**config.mk**
```make
export PLATFORM = asap7
export DESIGN_NAME = one_four_demux_reg_flat
export DESIGN_NICKNAME = d
export VERILOG_FILES = /design/src/rtl/one_four_demux_reg_pkg.sv /design/src/rtl/one_four_demux_reg_if.sv /design/src/rtl/one_four_demux_reg_slot_decoder.sv /design/src/rtl/one_four_demux_reg.sv /design/src/flat_wrapper.sv
export SDC_FILE = /design/constraint.sdc
export NUM_CORES = 1
export LEC_CHECK = 0
export ABC_AREA = 1
export BUFFER_PORTS_ARGS = -buffer_cell BUFx4_ASAP7_75t_R
export CELL_PAD_IN_SITES_DETAIL_PLACEMENT = 2
export CELL_PAD_IN_SITES_GLOBAL_PLACEMENT = 2
export CORE_MARGIN = 2.5
export CORE_UTILIZATION = 38
export CORNER = WC
export DETAILED_ROUTE_END_ITERATION = 6
export PLACE_DENSITY = 0.9
export SYNTH_ARGS = -nofsm -noshare
export SYNTH_HDL_FRONTEND = slang
export SYNTH_SLANG_ARGS = --single-unit
```
**constraint.sdc**
```tcl
# times in ps, capacitances in fF
create_clock -name clk -period 400 [get_ports clk]
set_input_delay 80 -clock clk [delete_from_list [all_inputs] [get_ports clk]]
set_output_delay 80 -clock clk [all_outputs]
set_load 1 [all_outputs]
```
**src/rtl/one_four_demux_reg_pkg.sv**
```systemverilog
// Shared types and helpers for the 1:4 registered write demux.
// Holds the FSM encoding, slot count and the one-hot slot decode.
package one_four_demux_reg_pkg;

  localparam int NUM_SLOTS = 4;

  typedef enum logic [1:0] {
    IDLE  = 2'd0,
    BURST = 2'd1,
    DONE  = 2'd2
  } state_t;

  function automatic logic [NUM_SLOTS-1:0] onehot4(input logic [1:0] idx);
    return 4'b0001 << idx;
  endfunction

endpackage

```
**src/rtl/one_four_demux_reg_if.sv**
```systemverilog
// Write-side bus of the 1:4 demux: input stream handshake plus slot outputs.
interface one_four_demux_reg_if #(parameter int WIDTH = 8);
  import one_four_demux_reg_pkg::*;

  logic [1:0]           sel;
  logic [WIDTH-1:0]     dIn;
  logic                 dInValid;
  logic                 dInReady;
  logic                 startBurst;
  logic [WIDTH-1:0]     dOut0;
  logic [WIDTH-1:0]     dOut1;
  logic [WIDTH-1:0]     dOut2;
  logic [WIDTH-1:0]     dOut3;
  logic [NUM_SLOTS-1:0] wrStrobe;
  logic                 burstDone;

  modport master (
    output sel, dIn, dInValid, startBurst,
    input  dInReady, dOut0, dOut1, dOut2, dOut3, wrStrobe, burstDone
  );

  modport slave (
    input  sel, dIn, dInValid, startBurst,
    output dInReady, dOut0, dOut1, dOut2, dOut3, wrStrobe, burstDone
  );

endinterface

```
**src/rtl/one_four_demux_reg_slot_decoder.sv**
```systemverilog
// 2-to-4 one-hot decoder with enable; all zeros when disabled.
module slot_decoder
  import one_four_demux_reg_pkg::*;
(
  input  logic                 en,
  input  logic [1:0]           idx,
  output logic [NUM_SLOTS-1:0] onehot
);

  assign onehot = en ? onehot4(idx) : '0;

endmodule

```
**src/rtl/one_four_demux_reg.sv**
```systemverilog
// Routes one input stream into four registered slots, either one write per
// beat (slot from sel) or as a burst with an auto-incrementing slot pointer.
module one_four_demux_reg
  import one_four_demux_reg_pkg::*;
#(
  parameter int WIDTH     = 8,
  parameter int BURST_LEN = 4
) (
  input logic                clk,
  input logic                rst_n,
  one_four_demux_reg_if.slave bus
);

  localparam logic [2:0] LAST = 3'(BURST_LEN);

  state_t                          state;
  logic [1:0]                      ptr;
  logic [2:0]                      cnt;
  logic                            accept;
  logic [1:0]                      wr_idx;
  logic [NUM_SLOTS-1:0]            wr_en;
  logic [NUM_SLOTS-1:0]            wr_strobe;
  logic                            burst_done;
  logic [NUM_SLOTS-1:0][WIDTH-1:0] slot;

  assign bus.dInReady = (state != DONE);
  assign accept       = bus.dInValid && bus.dInReady;
  // Burst beat 0 accepted in IDLE lands on sel, later beats follow the pointer.
  assign wr_idx       = (state == IDLE) ? bus.sel : ptr;

  slot_decoder u_dec (
    .en    (accept),
    .idx   (wr_idx),
    .onehot(wr_en)
  );

  always_ff @(posedge clk or negedge rst_n) begin
    if (!rst_n) begin
      slot <= '0;
    end else begin
      for (int i = 0; i < NUM_SLOTS; i++)
        if (wr_en[i]) slot[i] <= bus.dIn;
    end
  end

  always_ff @(posedge clk or negedge rst_n) begin
    if (!rst_n) begin
      state      <= IDLE;
      ptr        <= 2'd0;
      cnt        <= 3'd0;
      wr_strobe  <= '0;
      burst_done <= 1'b0;
    end else begin
      wr_strobe  <= wr_en;
      burst_done <= 1'b0;
      case (state)
        IDLE: begin
          if (bus.startBurst) begin
            if (bus.dInValid) begin
              ptr <= bus.sel + 2'd1;
              cnt <= 3'd1;
              if (LAST == 3'd1) begin
                state      <= DONE;
                burst_done <= 1'b1;
              end else begin
                state <= BURST;
              end
            end else begin
              ptr   <= bus.sel;
              cnt   <= 3'd0;
              state <= BURST;
            end
          end
        end
        BURST: begin
          if (bus.dInValid) begin
            ptr <= ptr + 2'd1;
            cnt <= cnt + 3'd1;
            if (cnt + 3'd1 == LAST) begin
              state      <= DONE;
              burst_done <= 1'b1;
            end
          end
        end
        DONE:    state <= IDLE;
        default: state <= IDLE;
      endcase
    end
  end

  assign bus.wrStrobe  = wr_strobe;
  assign bus.burstDone = burst_done;
  assign bus.dOut0     = slot[0];
  assign bus.dOut1     = slot[1];
  assign bus.dOut2     = slot[2];
  assign bus.dOut3     = slot[3];

endmodule
```
**src/flat_wrapper.sv**
```systemverilog
// flat-port wrapper written by rule: the top's interface ports become plain ports
module one_four_demux_reg_flat import one_four_demux_reg_pkg::*;
#(
  parameter int WIDTH     = 8,
  parameter int BURST_LEN = 4
)
  (clk, rst_n, bus_sel, bus_dIn, bus_dInValid, bus_startBurst, bus_dInReady, bus_dOut0, bus_dOut1, bus_dOut2, bus_dOut3, bus_wrStrobe, bus_burstDone);
  one_four_demux_reg_if #(.WIDTH(WIDTH)) bus_i ();
  input logic clk;
  input logic rst_n;
  input wire logic [$bits(bus_i.sel)-1:0] bus_sel;
  input wire logic [$bits(bus_i.dIn)-1:0] bus_dIn;
  input wire logic [$bits(bus_i.dInValid)-1:0] bus_dInValid;
  input wire logic [$bits(bus_i.startBurst)-1:0] bus_startBurst;
  output wire logic [$bits(bus_i.dInReady)-1:0] bus_dInReady;
  output wire logic [$bits(bus_i.dOut0)-1:0] bus_dOut0;
  output wire logic [$bits(bus_i.dOut1)-1:0] bus_dOut1;
  output wire logic [$bits(bus_i.dOut2)-1:0] bus_dOut2;
  output wire logic [$bits(bus_i.dOut3)-1:0] bus_dOut3;
  output wire logic [$bits(bus_i.wrStrobe)-1:0] bus_wrStrobe;
  output wire logic [$bits(bus_i.burstDone)-1:0] bus_burstDone;
  assign bus_i.sel = bus_sel;
  assign bus_i.dIn = bus_dIn;
  assign bus_i.dInValid = bus_dInValid;
  assign bus_i.startBurst = bus_startBurst;
  assign bus_dInReady = bus_i.dInReady;
  assign bus_dOut0 = bus_i.dOut0;
  assign bus_dOut1 = bus_i.dOut1;
  assign bus_dOut2 = bus_i.dOut2;
  assign bus_dOut3 = bus_i.dOut3;
  assign bus_wrStrobe = bus_i.wrStrobe;
  assign bus_burstDone = bus_i.burstDone;
  one_four_demux_reg #(.WIDTH(WIDTH), .BURST_LEN(BURST_LEN)) u_core (.clk(clk), .rst_n(rst_n), .bus(bus_i));
endmodule
```
## Word level (Yosys, flattened, before mapping)

Index checks and enable logic that the tools add are counted.

| cells by class | value |
|---|---|
| add/sub/neg operators | 3 |
| eq/ne operators | 6 |
| shifts and indexed selects | 1 |
| muxes and demuxes | 17 |
| reductions and logical operators | 5 |

Operators with widths:

| cell | count |
|---|---|
| two-way mux 2 bit | 7 |
| case mux 2 bit (2 select lines) | 2 |
| two-way mux 3 bit | 2 |
| inequality test 2 bit (second input constant) | 3 |
| case mux 3 bit (2 select lines) | 1 |
| AND reduction 3 bit | 2 |
| adder 2 x 1 -> 2 bit (second input constant) | 2 |
| two-way mux 1 bit | 4 |
| two-way mux 4 bit | 1 |
| << shifter 1 x 2 -> 4 bit (first input constant) | 1 |
| adder 3 x 1 -> 3 bit (second input constant) | 1 |
| equality test 3 bit (second input constant) | 1 |
| equality test 2 x 1 -> 1 bit (second input constant) | 1 |
| zero test 2 bit | 1 |
| inequality test 2 x 1 -> 1 bit (second input constant) | 1 |
| nonzero test 2 bit | 1 |
| logical AND 1 bit | 1 |

| word-level totals | value |
|---|---|
| register bits | 44 |
| output and inout bits | 38 |
| logic and storage cells | 41 |

## Longest topological paths before layout

Gate-level depths: netlist of the first run.

| depth | value |
|---|---|
| depth after elaboration | 5 |
| mapped depth | 8 |
| gate-level depth less buffers | 6 |

## By module

A second synthesis of the first run with hierarchy kept.

| unflattened totals | value |
|---|---|
| cells, all modules | 216 |
| area, all modules | 31.653 um^2 |

By module, submodules not included:

| module | times used | cells each | area each (um^2) |
|---|---|---|---|
| one_four_demux_reg | 1 | 209 | 30.895 |
| slot_decoder | 1 | 7 | 0.758 |

## Least setup slack after synthesis of the first run

No wires, ideal clock.

| timing | value |
|---|---|
| path type | flip-flop to flip-flop |
| from | register u_core.state[1] |
| to | register u_core.slot, in the netlist u_core.bus.dOut1[0] |
| arrival time | 347.9 ps |
| path slack | 16.5 ps |
| stages on the path, launching flop included | 8 |
| period minus slack after synthesis | 383.5 ps |
| path through | DFFASRHQNx1 -> BUFx12f -> NAND3x2 -> INVx2 -> OAI21x1 -> BUFx6f -> OAI21x1 -> NAND2x2 |

| on the way | value |
|---|---|
| word-level cells in the longest chain between the ends | 4 |
| elaborated cells on any way between the ends | 6 |

Ends and longest elaborated chain:

| what | line | text |
|---|---|---|
| from (decl) | one_four_demux_reg.sv:16 | `state_t state;` |
| from (signal assigned) | one_four_demux_reg.sv:48 | `state <= IDLE;` |
| from (signal assigned) | one_four_demux_reg.sv:63 | `state <= DONE;` |
| from (signal assigned) | one_four_demux_reg.sv:66 | `state <= BURST;` |
| zero test 2 bit | one_four_demux_reg.sv:29 | `assign wr_idx = (state == IDLE) ? bus.sel : ptr;` |
| two-way mux 2 bit | one_four_demux_reg.sv:29 |  |
| << shifter 1 x 2 -> 4 bit | one_four_demux_reg_pkg.sv:14 | `return 4'b0001 << idx;` |
| two-way mux 4 bit (*) | one_four_demux_reg_slot_decoder.sv:10 | `assign onehot = en ? onehot4(idx) : '0;` |
| to (signal, indexed assignment) | one_four_demux_reg.sv:42 | `if (wr_en[i]) slot[i] <= bus.dIn;` |
| to (decl) | one_four_demux_reg.sv:24 | `logic [NUM_SLOTS-1:0][WIDTH-1:0] slot;` |

Every way passes the cells marked *; elsewhere a longest branch is shown, timed or not.
A chain may end at the register's enable or synchronous reset.

## Worst setup path in the final report of the first run

| timing | value |
|---|---|
| from | register u_core.state[1] |
| to | output port bus_dInReady |

| on the way | value |
|---|---|
| word-level cells in the longest chain between the ends | 1 |

Ends and longest elaborated chain:

| what | line | text |
|---|---|---|
| inequality test 2 bit | one_four_demux_reg.sv:26 | `assign bus.dInReady = (state != DONE);` |
| to (decl) | flat_wrapper.sv:15 | `output wire logic [$bits(bus_i.dInReady)-1:0] bus_dInReady;` |

No other way between the ends.

==> results.md, run 1 <==
- Sw power: approximately 280 µW
- Fillers: between 600 and 700
- First-pass GRT wire length: 1470 µm
- Switching share of power: 0.459
- Core area: approximately 98 µm²
- Fin crit period: about 380 ps
- Maximum fanout along the worst path: 6
- Final hold vios: 0
- Synthesized area per cell: between 0.1 and 0.15 µm²
- DRC: 0
- Worst path max stage delay: 107 ps
- GR Overflow Total: 0
- CP Capture Type: output pin
- Nets: 387
- Reg power frac: 0.285
- Netlist cell types: 22
- Worst setup SP type: register
- Post-synth top area cell: DFFASRHQNx1
- Num CTS Buffers: 5
- Status: finished clean
- Initial Utilization: 0.399
- Critical-path cell list: BUFx6f, INVx3, NAND2x1, BUFx4
- Gr usage total: 0.0502
- Final Cell Area: roughly 50 µm²
- First drt pass iteration count: 2
- Skew final: about 9.4 ps
- Cell row count: 36
- Sink Count: 44
- Slew Limit Headroom: 0.500
- Total number of yosys warnings: 1
- GP Congestion: between 0.5 and 0.6
- Antenna diodes: 0
- Root Driver: BUFx2
- Sequential area share after synthesis: 0.426
- DR WL M3: 478 µm
- Vias/cell: 5.81
- DR vias: about 2600
- Layout cell share with drive strength beyond 1: 0.286
- Fmax: between 2 and 3 GHz
- R2r startpoint: u_core.state[1]$_DFFE_PN0P_
- CP arrival: around 300 ps
- Slew Limit Fails: 0
- Int Pwr: roughly 330 µW
- Clk network pwr share: 0.085
- Placed wire-length estimate: approximately 690 µm
- Final setup viols: 0
- WL M2: between 300 and 400 µm
- Unrepaired setup endpoints after global routing: no
- I/O pin cnt: 52
- Die Y: about 15 µm
- Worst endpoint required time: 320 ps
- Crit. Startpoint: u_core.state[1]$_DFFE_PN0P_
- Die area: about 230 µm²
- CTS clock-pin slew for the worst setup and hold paths: about 74 ps
- Hold WC Path Type: input pin to asynchronous set/reset pin
- Placed inst area: 48.1 µm²
- M4 WL: ~72 µm
- Largest cells by area after synthesis: DFFASRHQNx1 43%, NAND3x1 14%, OAI21x1 12%
- Yosys top cell area share: 0.426
- Leading cell type in the layout, fill and taps excluded: BUFx4
- Least-Margin Pin Slew: 160 ps
- Worst-skew pair later-pin latency: between 80 and 90 ps
- P per Cell Area: ~12000 mW/mm²
- Syn Inst Count: between 200 and 300
- CTS tree: built
- Reg2reg setup slack: 18 ps
- H-tree levels: 2
- Critical path class: register to output pin
- Initial DRC Count: 66
- Peak supply drop: about 3.3 mV
- Horiz. Die Dim: ~15 µm
- Combinational Power Share: 0.630
- WL/cell: around 2.1 µm
- Detail Route Antenna Nets: 0
- Vias in the first global route: around 2700
- Static leakage: approximately 0.46 µW
- Largest net degree at the start of global routing: 45
- WL final: approximately 900 µm
- Worst path slowest cell: DFFASRHQNx1
- Setup TNS: 0 ps
- #FFs+latches synth: 44
- Commonest non-fill, non-tap cells in the layout: 51 x BUFx4, 48 x INVx1, 44 x DFFASRHQNx1, 44 x TIEHIx1, 41 x OAI21x1
- Mapped Area: 39.1 µm²
- Max Cap Viol: 0
- Area Growth Syn to Fin: 27.4%
- Clock Path Buffers: 2
- Final clock period utilization by the worst path: 0.956
- IO buf count: 51
## kinds of logic after synthesis
family / after synthesis / share of synthesized area
compound gates: 53 / 0.155
xor+xnor: 2 / 0.00820
buf+inv: 67 / 0.109
flops: 44 / 0.426
other cells: 1 / 0.00112
simple gates: 95 / 0.301
## sequential cells by signal (all words and copies together) (netlist names)
signal and count:
u_core.bus.dOut0 8, u_core.ptr 2, u_core.cnt 3, u_core.bus.dOut1 8
u_core.bus.dOut3 8, u_core.state 2, u_core.bus.burstDone 1, u_core.bus.dOut2 8
u_core.bus.wrStrobe 4
## power groups by stage
stage / Sequential [µW] / Clock (µW) / Combinational, µW
2_1_floorplan: 175 / 0 / 272
3_3_place_gp: 175 / 0 / 366
3_5_place_dp: 177 / 0 / 372
4_1_cts: 174 / 52.2 / 385
5_1_grt: 176 / 55.2 / 408
6_report: 174 / 51.8 / 384
## cell usage after synthesis, drive strengths merged
master / instances
DFFASRHQN: 44
TIEHI: 1
OAI21: 41
AND3: 2
AO21: 4
AOI21: 7
BUF: 15
NAND3: 35
XOR2: 2
OA21: 1
AND2: 2
NOR2: 11
INV: 52
NAND2: 45
## final timing paths
path / endpoint / cells after the start
max: bus_dInReady / 4
min: u_core.bus.dOut0[5]$_DFFE_PN0P_ / 1
max reg2reg: u_core.bus.dOut1[6]$_DFFE_PN0P_ / 8
min reg2reg: u_core.cnt[2]$_DFFE_PN0P_ / 1
max in group asynchronous: u_core.bus.dOut3[2]$_DFFE_PN0P_ / 1
min in group clk: u_core.bus.dOut0[6]$_DFFE_PN0P_ / 3
## per-stage QoR
stage               power (µW)  worst slack [ps]   util  cells  hold slack [ps]
global placement           541              12.5  0.490    429             82.6
finish                     609              17.6  0.508    446             6.96
CTS                        611              1.30  0.505    446             11.2
detailed placement         549             0.719  0.490    429             83.8
floorplan                  447              16.5      -    305             51.8
global route               639             0.739  0.508    446             4.67
## routing by layer
metal	part of all wire	vias up	global-route usage
M7	0	-	0
M6	0	0	0
M5	0.053	0	0.0193
M4	0.078	35	0.0197
M3	0.52	103	0.107
M2	0.35	1470	0.0968
M1	-	983	-
## layout make-up
class | count | area [µm²] | area share
multi-input cells | 150 | 18.2 | 0.365
flip-flops and latches | 44 | 16.7 | 0.335
repair buffers | 76 | 7.95 | 0.159
inverters | 52 | 2.36 | 0.0474
well taps | 72 | 2.10 | 0.0421
tie cells | 44 | 1.92 | 0.0386
clock buffers | 5 | 0.365 | 0.00731
clock inverters | 3 | 0.277 | 0.00556
## critical path, delay by kind of cell (launching register included)
kind	cells	cell delay, ps
buffers and inverters	3	95
flip-flops	1	107
AND/OR/NAND/NOR	1	13
## repair_timing
item                                    in CTS  in global routing
resized for setup                            0                  9
endpoints found under the setup margin      26                 25
gates cloned                                 0                  0
endpoints found under the hold margin        0                  0
hold buffers                                 0                  0
setup buffers                                9                  0
pin swaps                                    1                  0
No activity file was read; power rests on OpenSTA's default activity.
==> run 2, diff against run 1 <==
--- a/config.mk
+++ b/config.mk
@@ -5,15 +5,15 @@
 export SDC_FILE = /design/constraint.sdc
 export NUM_CORES = 1
 export LEC_CHECK = 0
-export ABC_AREA = 1
+export ABC_AREA = 0
 export BUFFER_PORTS_ARGS = -buffer_cell BUFx4_ASAP7_75t_R
 export CELL_PAD_IN_SITES_DETAIL_PLACEMENT = 2
 export CELL_PAD_IN_SITES_GLOBAL_PLACEMENT = 2
 export CORE_MARGIN = 2.5
-export CORE_UTILIZATION = 38
+export CORE_UTILIZATION = 33
 export CORNER = WC
 export DETAILED_ROUTE_END_ITERATION = 6
-export PLACE_DENSITY = 0.9
+export PLACE_DENSITY = 0.85
 export SYNTH_ARGS = -nofsm -noshare
 export SYNTH_HDL_FRONTEND = slang
 export SYNTH_SLANG_ARGS = --single-unit
==> constraint.sdc (replaced) <==
# times in ps, capacitances in fF
create_clock -name clk -period 320 [get_ports clk]
set_input_delay 64 -clock clk [delete_from_list [all_inputs] [get_ports clk]]
set_output_delay 64 -clock clk [all_outputs]
set_load 1 [all_outputs]
==> run 2 against run 1 <==
The flow now finishes with violations (negative setup slack). Critical path depth up 1. Global-route usage decreased by 0.46 points. First-iteration DRC count fell by 15%. Routed wire length fell by 0.65%. Final cell count shrank 2.5%. Via count decreased by 0.46%. Setup slack lost 79 ps. Register-to-register slack worse by 80 ps. Clock power rose by 48%. Hold slack better by 15 ps. Sequential share of layout area grew 1.9 points. Largest power group unchanged.
==> results.md, run 2 <==
- Status: finished with violations (was finished clean)
- Failing checks: negative setup slack
- Synthesized area per cell: 0.154 µm² (was 0.149 µm²)
- #FFs+latches synth: 44 (unchanged)
- Hold Crit Depth: 2
- Worst setup SP type: register (unchanged)
- Antenna diodes: 0 (unchanged)
- Maximum fanout along the worst path: 6 (unchanged)
- Layout cell share with drive strength beyond 1: 0.466 (was 0.286)
- Syn Inst Count: 214 (was 262)
- Sink Count: 44 (unchanged)
- Worst endpoint required time: 379 ps (was 320 ps)
- Hold Path Origin: bus_dIn[1]
- Asr flop ratio synth: 1.00 (unchanged)
- Combinational Power Share: 0.578 (was 0.630)
- Hold Worst Slack: 21.6 ps (was 6.96 ps)
- Largest cells by area after synthesis: DFFASRHQNx1 51%, OA21x2 6.2%, INVx1 6.0% (was DFFASRHQNx1 43%, NAND3x1 14%, OAI21x1 12%)
- Final Cell Area: 47.1 µm² (was 49.8 µm²)
- Detail Route Antenna Nets: 0 (unchanged)
- Die area: 224 µm² (was 229 µm²)
- Max Cap Viol: 0 (unchanged)
- Total number of yosys warnings: 1 (unchanged)
- Cell with the most instances after synthesis: INVx1 (unchanged)
- Final hold vios: 0 (unchanged)
- Vias in the first global route: 2436 (was 2706)
- Yosys top cell area share: 0.508 (was 0.426)
- Gr usage total: 0.0456 (was 0.0502)
- Nets: 376 (was 387)
- WL/cell: 2.11 µm (was 2.07 µm)
- R2r startpoint: u_core.state[0]$_DFFE_PN0P_ (was u_core.state[1]$_DFFE_PN0P_)
- Int Pwr: 492 µW (was 329 µW)
- I/O pin cnt: 52 (unchanged)
- Final clock period utilization by the worst path: 1.19
- Final Non-Filler Cells: 435 (was 446)
- Slew Limit Fails: 0 (unchanged)
- Core area: 96.6 µm² (was 98.2 µm²)
- GP Congestion: 0.545 (was 0.528)
- Fin crit period: approximately 380 ps
- Initial Utilization: 0.340 (was 0.399)
- DR vias: 2579 (was 2591)
- H-tree levels: 2 (unchanged)
- Reg2reg setup slack: -61 ps (was 18 ps)
- Peak supply drop: 4.88 mV (was 3.26 mV)
- First-pass GRT wire length: 1310 µm (was 1470 µm)
- CTS tree: built (unchanged)
- Switching share of power: 0.339 (was 0.459)
- Vias/cell: 5.93 (was 5.81)
- Static leakage: 0.486 µW (was 0.455 µW)
- Skew final: 8.10 ps (was 9.43 ps)
- Clock Path Buffers: 2 (unchanged)
- CTS clock-pin slew for the worst setup and hold paths: 65 ps (was 74 ps)
- Placed inst area: 43.2 µm² (was 48.1 µm²)
- Initial DRC Count: 56 (was 66)
- WL final: 918 µm (was 924 µm)
- DP Cell Count: 397 (was 429)
- Reg power frac: 0.319 (was 0.285)
- CP arrival: 440 ps (was 302 ps)
- Top cells by count, synth: 45 x INVx1, 44 x DFFASRHQNx1, 20 x OA21x2 (was 49 x INVx1, 44 x DFFASRHQNx1, 41 x OAI21x1)
- Critical path class: register to register (was register to output pin)
- Num CTS Buffers: 5 (unchanged)
- CP Capture Type: register (was output pin)
- Unrepaired setup endpoints after global routing: yes (was no)
- Die Y: 15.0 µm (was 15.1 µm)
- Worst Hold End: u_core.bus.dOut2[1]$_DFFE_PN0P_
- Most used flip-flop cell after synthesis: DFFASRHQNx1 (unchanged)
- Commonest non-fill, non-tap cells in the layout: 44 x DFFASRHQNx1, 44 x TIEHIx1, 43 x INVx1, 42 x BUFx2, 36 x BUFx4 (was 51 x BUFx4, 48 x INVx1, 44 x DFFASRHQNx1, 44 x TIEHIx1, 41 x OAI21x1)
- Least-Margin Pin Slew: 158 ps (was 160 ps)
- IO buf count: 51 (unchanged)
- Fmax: around 2.6 GHz
- Area Growth Syn to Fin: 43.4% (was 27.4%)
- Clk network pwr share: 0.103 (was 0.085)
- Sw power: 252 µW (was 280 µW)
- FF-to-FF path depth: 5 (was 8)
- DRC: 0 (unchanged)
- Placed wire-length estimate: 660 µm (was 689 µm)
- Post-synth top area cell: DFFASRHQNx1 (unchanged)
- Hold WC Path Type: input pin to register (was input pin to asynchronous set/reset pin)
- Slack of the critical path: -61.1 ps (was 17.6 ps)
- Sequential area share after synthesis: 0.508 (was 0.426)
- Mapped Area: 32.8 µm² (was 39.1 µm²)
- First drt pass iteration count: 4 (was 2)
- Root Driver: BUFx2 (unchanged)
- Worst r2r dst: u_core.bus.dOut3[4]$_DFFE_PN0P_ (was u_core.bus.dOut1[6]$_DFFE_PN0P_)
- GR Overflow Total: 0 (unchanged)
- Crit. Startpoint: u_core.state[0]$_DFFE_PN0P_ (was u_core.state[1]$_DFFE_PN0P_)
- Final setup viols: 41 (was 0)
- Slew Limit Headroom: 0.505 (was 0.500)
- Horiz. Die Dim: 15.0 µm (was 15.1 µm)
- Netlist cell types: 31 (was 22)
- Worst-skew pair later-pin latency: 83 ps (was 87 ps)
- Largest net degree at the start of global routing: 45 (unchanged)
- P per Cell Area: 15800 mW/mm² (was 12200 mW/mm²)
- Cell row count: 36 (unchanged)
==> run 2: changes by cell type in the layout (fill, tap and decap cells not counted), sizes merged, moves of 14 or more <==
cell | before | now
NAND3 | 35 | 2
NAND2 | 45 | 5
AO21 | 4 | 18
OAI21 | 41 | 3
OA21 | 1 | 20
BUF | 81 | 117
==> run 2: worst max path at each step <==
stage / to / slack, ps / depth (start not counted)
final: u_core.bus.dOut3[4]$_DFFE_PN0P_ / -61 / 5
after global routing: bus_dInReady / -79 / 3
after CTS: bus_dInReady / -63 / 3
after detailed placement: u_core.bus.dOut3[0]$_DFFE_PN0P_ / -58 / 5
after global placement: u_core.bus.dOut3[0]$_DFFE_PN0P_ / -48 / 5
after floorplan: u_core.bus.dOut0[0]$_DFFE_PN0P_ / -42 / 5
==> run 2: area by class of cell <==
class                   count  area [µm²]
fillers                   609        49.5
flip-flops and latches     44        16.7
multi-input cells         110        13.0
repair buffers            110        10.4
inverters                  47        2.14
well taps                  72        2.10
tie cells                  44        1.92
clock buffers               7       0.773
clock inverters             1       0.102
==> run 2: stage by stage <==
stage / setup WS [ps] / util / setup TNS [ps] / total power (µW)
final: -61.1 / 0.488 / -1987 / 745
after global routing: -79.2 / 0.488 / -2609 / 778
after CTS: -63.1 / 0.467 / -1962 / 712
after detailed placement: -57.6 / 0.448 / -1924 / 618
after global placement: -48.3 / 0.448 / -1663 / 611
after floorplan: -41.5 / - / -1279 / 476
==> run 2: power groups by stage <==
stage	Clock, µW	Sequential (µW)	Combinational (µW)
finish	76.9	238	430
CTS	78.0	236	398
global route	81.4	241	456
global placement	0	239	372
floorplan	0	237	238
detailed placement	0	241	377
==> run 2: kinds of logic (layout without fill, tap and decap cells) <==
kind of cell    count (synthesis)  count (layout)  synth area share
xor+xnor                        2               2           0.00976
flops                          44              44             0.508
compound gates                 69              70             0.262
other cells                     1              44           0.00133
simple gates                   38              38             0.114
buf+inv                        60             165             0.106
==> run 2: layer usage <==
layer	wire, µm	global-route usage
M3	464	0.0922
M2	334	0.0942
M5	28	0.0125
M6	0	0
M7	0	0
M4	91	0.0229
==> run 2: what timing repair did <==
item | CTS | global route
gates cloned | 2 | 0
hold endpoints to repair | 0 | 10
endpoints found under the setup margin | 41 | 66
hold buffers | 0 | 1
setup buffers | 5 | 22
pin swaps | 11 | 2
resized for setup | 17 | 19
==> run 2: critical path, cell delays in order (launching register included) <==
cell         delay, ps
DFFASRHQNx1        133
BUFx3               52
NAND3x2             31
AO221x1             69
OR2x2               41
OA21x2              31
==> run 3, diff against run 2 <==
--- a/config.mk
+++ b/config.mk
@@ -10,10 +10,11 @@
 export CELL_PAD_IN_SITES_DETAIL_PLACEMENT = 2
 export CELL_PAD_IN_SITES_GLOBAL_PLACEMENT = 2
 export CORE_MARGIN = 2.5
-export CORE_UTILIZATION = 33
+export CORE_UTILIZATION = 37
 export CORNER = WC
 export DETAILED_ROUTE_END_ITERATION = 6
-export PLACE_DENSITY = 0.85
+export PLACE_DENSITY = 0.9
+export REMOVE_ABC_BUFFERS = 1
 export SYNTH_ARGS = -nofsm -noshare
 export SYNTH_HDL_FRONTEND = slang
 export SYNTH_SLANG_ARGS = --single-unit
==> constraint.sdc (replaced) <==
# times in ps, capacitances in fF
create_clock -name clk -period 380 [get_ports clk]
set_input_delay 76 -clock clk [delete_from_list [all_inputs] [get_ports clk]]
set_output_delay 76 -clock clk [all_outputs]
set_load 1 [all_outputs]
==> run 3 against run 2 <==
The run still ends with negative setup slack unresolved. Register-to-register slack better by 48 ps. Critical path type unchanged. Power is 17% lower. Clock skew is 2.5 ps higher. Routed wire length is 11% higher.
==> results.md, run 3 (same netlist as run 2, synthesis figures left out) <==
- Gr usage total: 0.0563 (was 0.0456)
- Leading cell type in the layout, fill and taps excluded: BUFx4
- First-pass GRT wire length: 1490 µm (was 1310 µm)
- Initial DRC Count: 81 (was 56)
- Max Cap Viol: 0 (unchanged)
- Unrepaired setup endpoints after global routing: yes (unchanged)
- Area Growth Syn to Fin: 39.6% (was 43.4%)
- M3 Resource Use GR: 0.124 (was 0.0922)
- Clk network pwr share: 0.091 (was 0.103)
- CP arrival: 454 ps (was 440 ps)
- Final hold vios: 0 (unchanged)
- Initial Utilization: 0.383 (was 0.340)
- WL final: 1020 µm (was 918 µm)
- Die Y: 14.4 µm (was 15.0 µm)
- IO buf count: 51 (unchanged)
- M2 Usage GRT: 0.110 (was 0.0942)
- Slew Limit Fails: 0 (unchanged)
- Final setup viols: 26 (was 41)
- Core area: 85.8 µm² (was 96.6 µm²)
- DR vias: 2561 (was 2579)
- Detail Route Antenna Nets: 0 (unchanged)
- Fin crit period: 393 ps (was 381 ps)
- Final Cell Area: 45.9 µm² (was 47.1 µm²)
- Int Pwr: 397 µW (was 492 µW)
- CTS tree: built (unchanged)
- Slack of the critical path: -13.1 ps (was -61.1 ps)
- Layout cell share with drive strength beyond 1: 0.436 (was 0.466)
- WL/cell: 2.48 µm (was 2.11 µm)
- Clock Path Buffers: 2 (unchanged)
- Least-Margin Pin Slew: 154 ps (was 158 ps)
- Worst endpoint required time: 441 ps (was 379 ps)
- Reg power frac: 0.324 (was 0.319)
- Num CTS Buffers: 5 (unchanged)
- Vias/cell: 6.25 (was 5.93)
- Nets: 355 (was 376)
- R2r startpoint: u_core.state[1]$_DFFE_PN0P_ (was u_core.state[0]$_DFFE_PN0P_)
- GRT busiest layer: M3 (was M2)
- Skew final: 10.6 ps (was 8.10 ps)
- DRC: 0 (unchanged)
- Die area: 208 µm² (was 224 µm²)
- Largest net degree at the start of global routing: 45 (unchanged)
- CP Capture Type: register (unchanged)
- I/O pin cnt: 52 (unchanged)
- Antenna diodes: 0 (unchanged)
- Final clock period utilization by the worst path: 1.03 (was 1.19)
- Commonest non-fill, non-tap cells in the layout: 50 x BUFx4, 45 x INVx1, 44 x DFFASRHQNx1, 44 x TIEHIx1, 20 x OA21x2 (was 44 x DFFASRHQNx1, 44 x TIEHIx1, 43 x INVx1, 42 x BUFx2, 36 x BUFx4)
- M4 GRT Util: 0.0231 (was 0.0229)
- P per Cell Area: 13400 mW/mm² (was 15800 mW/mm²)
- Peak supply drop: 3.06 mV (was 4.88 mV)
- Fmax: 2.54 GHz (was 2.62 GHz)
- Worst-skew pair later-pin latency: 86 ps (was 83 ps)
- Vias in the first global route: 2506 (was 2436)
- Combinational Power Share: 0.585 (was 0.578)
- FF-to-FF path depth: 7 (was 5)
- H-tree levels: 2 (unchanged)
- Worst r2r dst: u_core.bus.dOut2[2]$_DFFE_PN0P_ (was u_core.bus.dOut3[4]$_DFFE_PN0P_)
- Status: finished with violations (unchanged)
- GP Congestion: 0.532 (was 0.545)
- Cell row count: 34 (was 36)
- Worst setup SP type: register (unchanged)
- Util after Layout: 0.535 (was 0.488)
- Maximum fanout along the worst path: 5 (was 6)
- Horiz. Die Dim: 14.4 µm (was 15.0 µm)
- Final Power: 615 µW (was 745 µW)
- Placed inst area: 41.9 µm² (was 43.2 µm²)
- Slew Limit Headroom: 0.519 (was 0.505)
- Sink Count: 44 (unchanged)
- CTS clock-pin slew for the worst setup and hold paths: 66 ps (was 65 ps)
- Failing checks: negative setup slack (unchanged)
- Static leakage: 0.479 µW (was 0.486 µW)
- Sw power: 218 µW (was 252 µW)
- Critical path class: register to register (unchanged)
- Placed wire-length estimate: 647 µm (was 660 µm)
- Switching share of power: 0.354 (was 0.339)
- Reg2reg setup slack: -13 ps (was -61 ps)
- GR Overflow Total: 0 (unchanged)
- Root Driver: BUFx2 (unchanged)
- First drt pass iteration count: 4 (unchanged)
- Hold WC Path Type: input pin to asynchronous set/reset pin (was input pin to register)
-- run 3: cell types whose count changed in the layout (fill, tap and decap cells not counted), moves of 2 or more --
| cell | delta |
|---|---|
| INVx2 | -3 |
| BUFx4 | +14 |
| NAND2x2 | +3 |
| INVx1 | +2 |
| BUFx6f | +9 |
| BUFx2 | -26 |
| BUFx10 | -2 |
| INVx3 | +2 |
| BUFx4f | -17 |
| BUFx3 | -2 |
-- run 3: metrics by stage --
step	hold slack (ps)	setup TNS (ps)	setup WS, ps	instances
after floorplan	47.8	-2597	-108	244
after global placement	88.6	-60.2	-7.64	381
after detailed placement	90.6	-136	-17.4	381
after CTS	9.31	-12.2	-2.86	404
after global routing	3.72	-504	-22.9	410
final	6.91	-210	-13.1	410
-- run 3: how the worst max path moves through the flow --
stage	endpoint	cells after the start	startpoint	slack, ps
2_1_floorplan	u_core.bus.dOut0[0]$_DFFE_PN0P_	4	u_core.state[1]$_DFFE_PN0P_	-108
3_3_place_gp	u_core.bus.dOut0[2]$_DFFE_PN0P_	4	u_core.state[1]$_DFFE_PN0P_	-8
3_5_place_dp	u_core.bus.dOut0[2]$_DFFE_PN0P_	4	u_core.state[1]$_DFFE_PN0P_	-17
4_1_cts	u_core.bus.dOut1[3]$_DFFE_PN0P_	7	u_core.state[0]$_DFFE_PN0P_	-3
5_1_grt	u_core.bus.dOut0[0]$_DFFE_PN0P_	7	u_core.state[0]$_DFFE_PN0P_	-23
6_report	u_core.bus.dOut2[2]$_DFFE_PN0P_	7	u_core.state[1]$_DFFE_PN0P_	-13
-- run 3: power groups by stage --
stage	Combinational, µW	Clock [µW]	Sequential, µW
after floorplan	177	0	204
after global placement	297	0	201
after detailed placement	304	0	202
after CTS	334	56.9	198
after global routing	379	61.0	202
final	360	56.2	199
-- run 3: metal layers --
metal	vias up	wire (µm)
M1	927	-
M5	0	38
M2	1440	337
M3	161	552
M6	0	0
M4	33	88
M7	-	0
-- run 3: area by class of cell --
| class | instances | area, µm² |
|---|---|---|
| Fill cell | 546 | 39.9 |
| Sequential cell | 44 | 16.7 |
| Multi-Input combinational cell | 111 | 13.4 |
| Timing Repair Buffer | 88 | 9.08 |
| Inverter | 47 | 2.13 |
| Tap cell | 68 | 1.98 |
| Tie cell | 44 | 1.92 |
| Clock buffer | 6 | 0.539 |
| Clock inverter | 2 | 0.175 |
-- run 3: critical path: stages (launching register included) --
cell and delay (ps):
DFFASRHQNx1 117, BUFx3 47, BUFx3 34, NAND3x2 21
AOI21x1 32, BUFx3 43, NAND2x2 31, OA21x2 40
-- run 3: repair_timing --
action	4_1_cts	5_1_grt
resized for setup	21	15
setup endpoints to repair	22	36
hold buffers	0	0
pin swaps	9	20
setup buffers	13	5
cloned	2	1
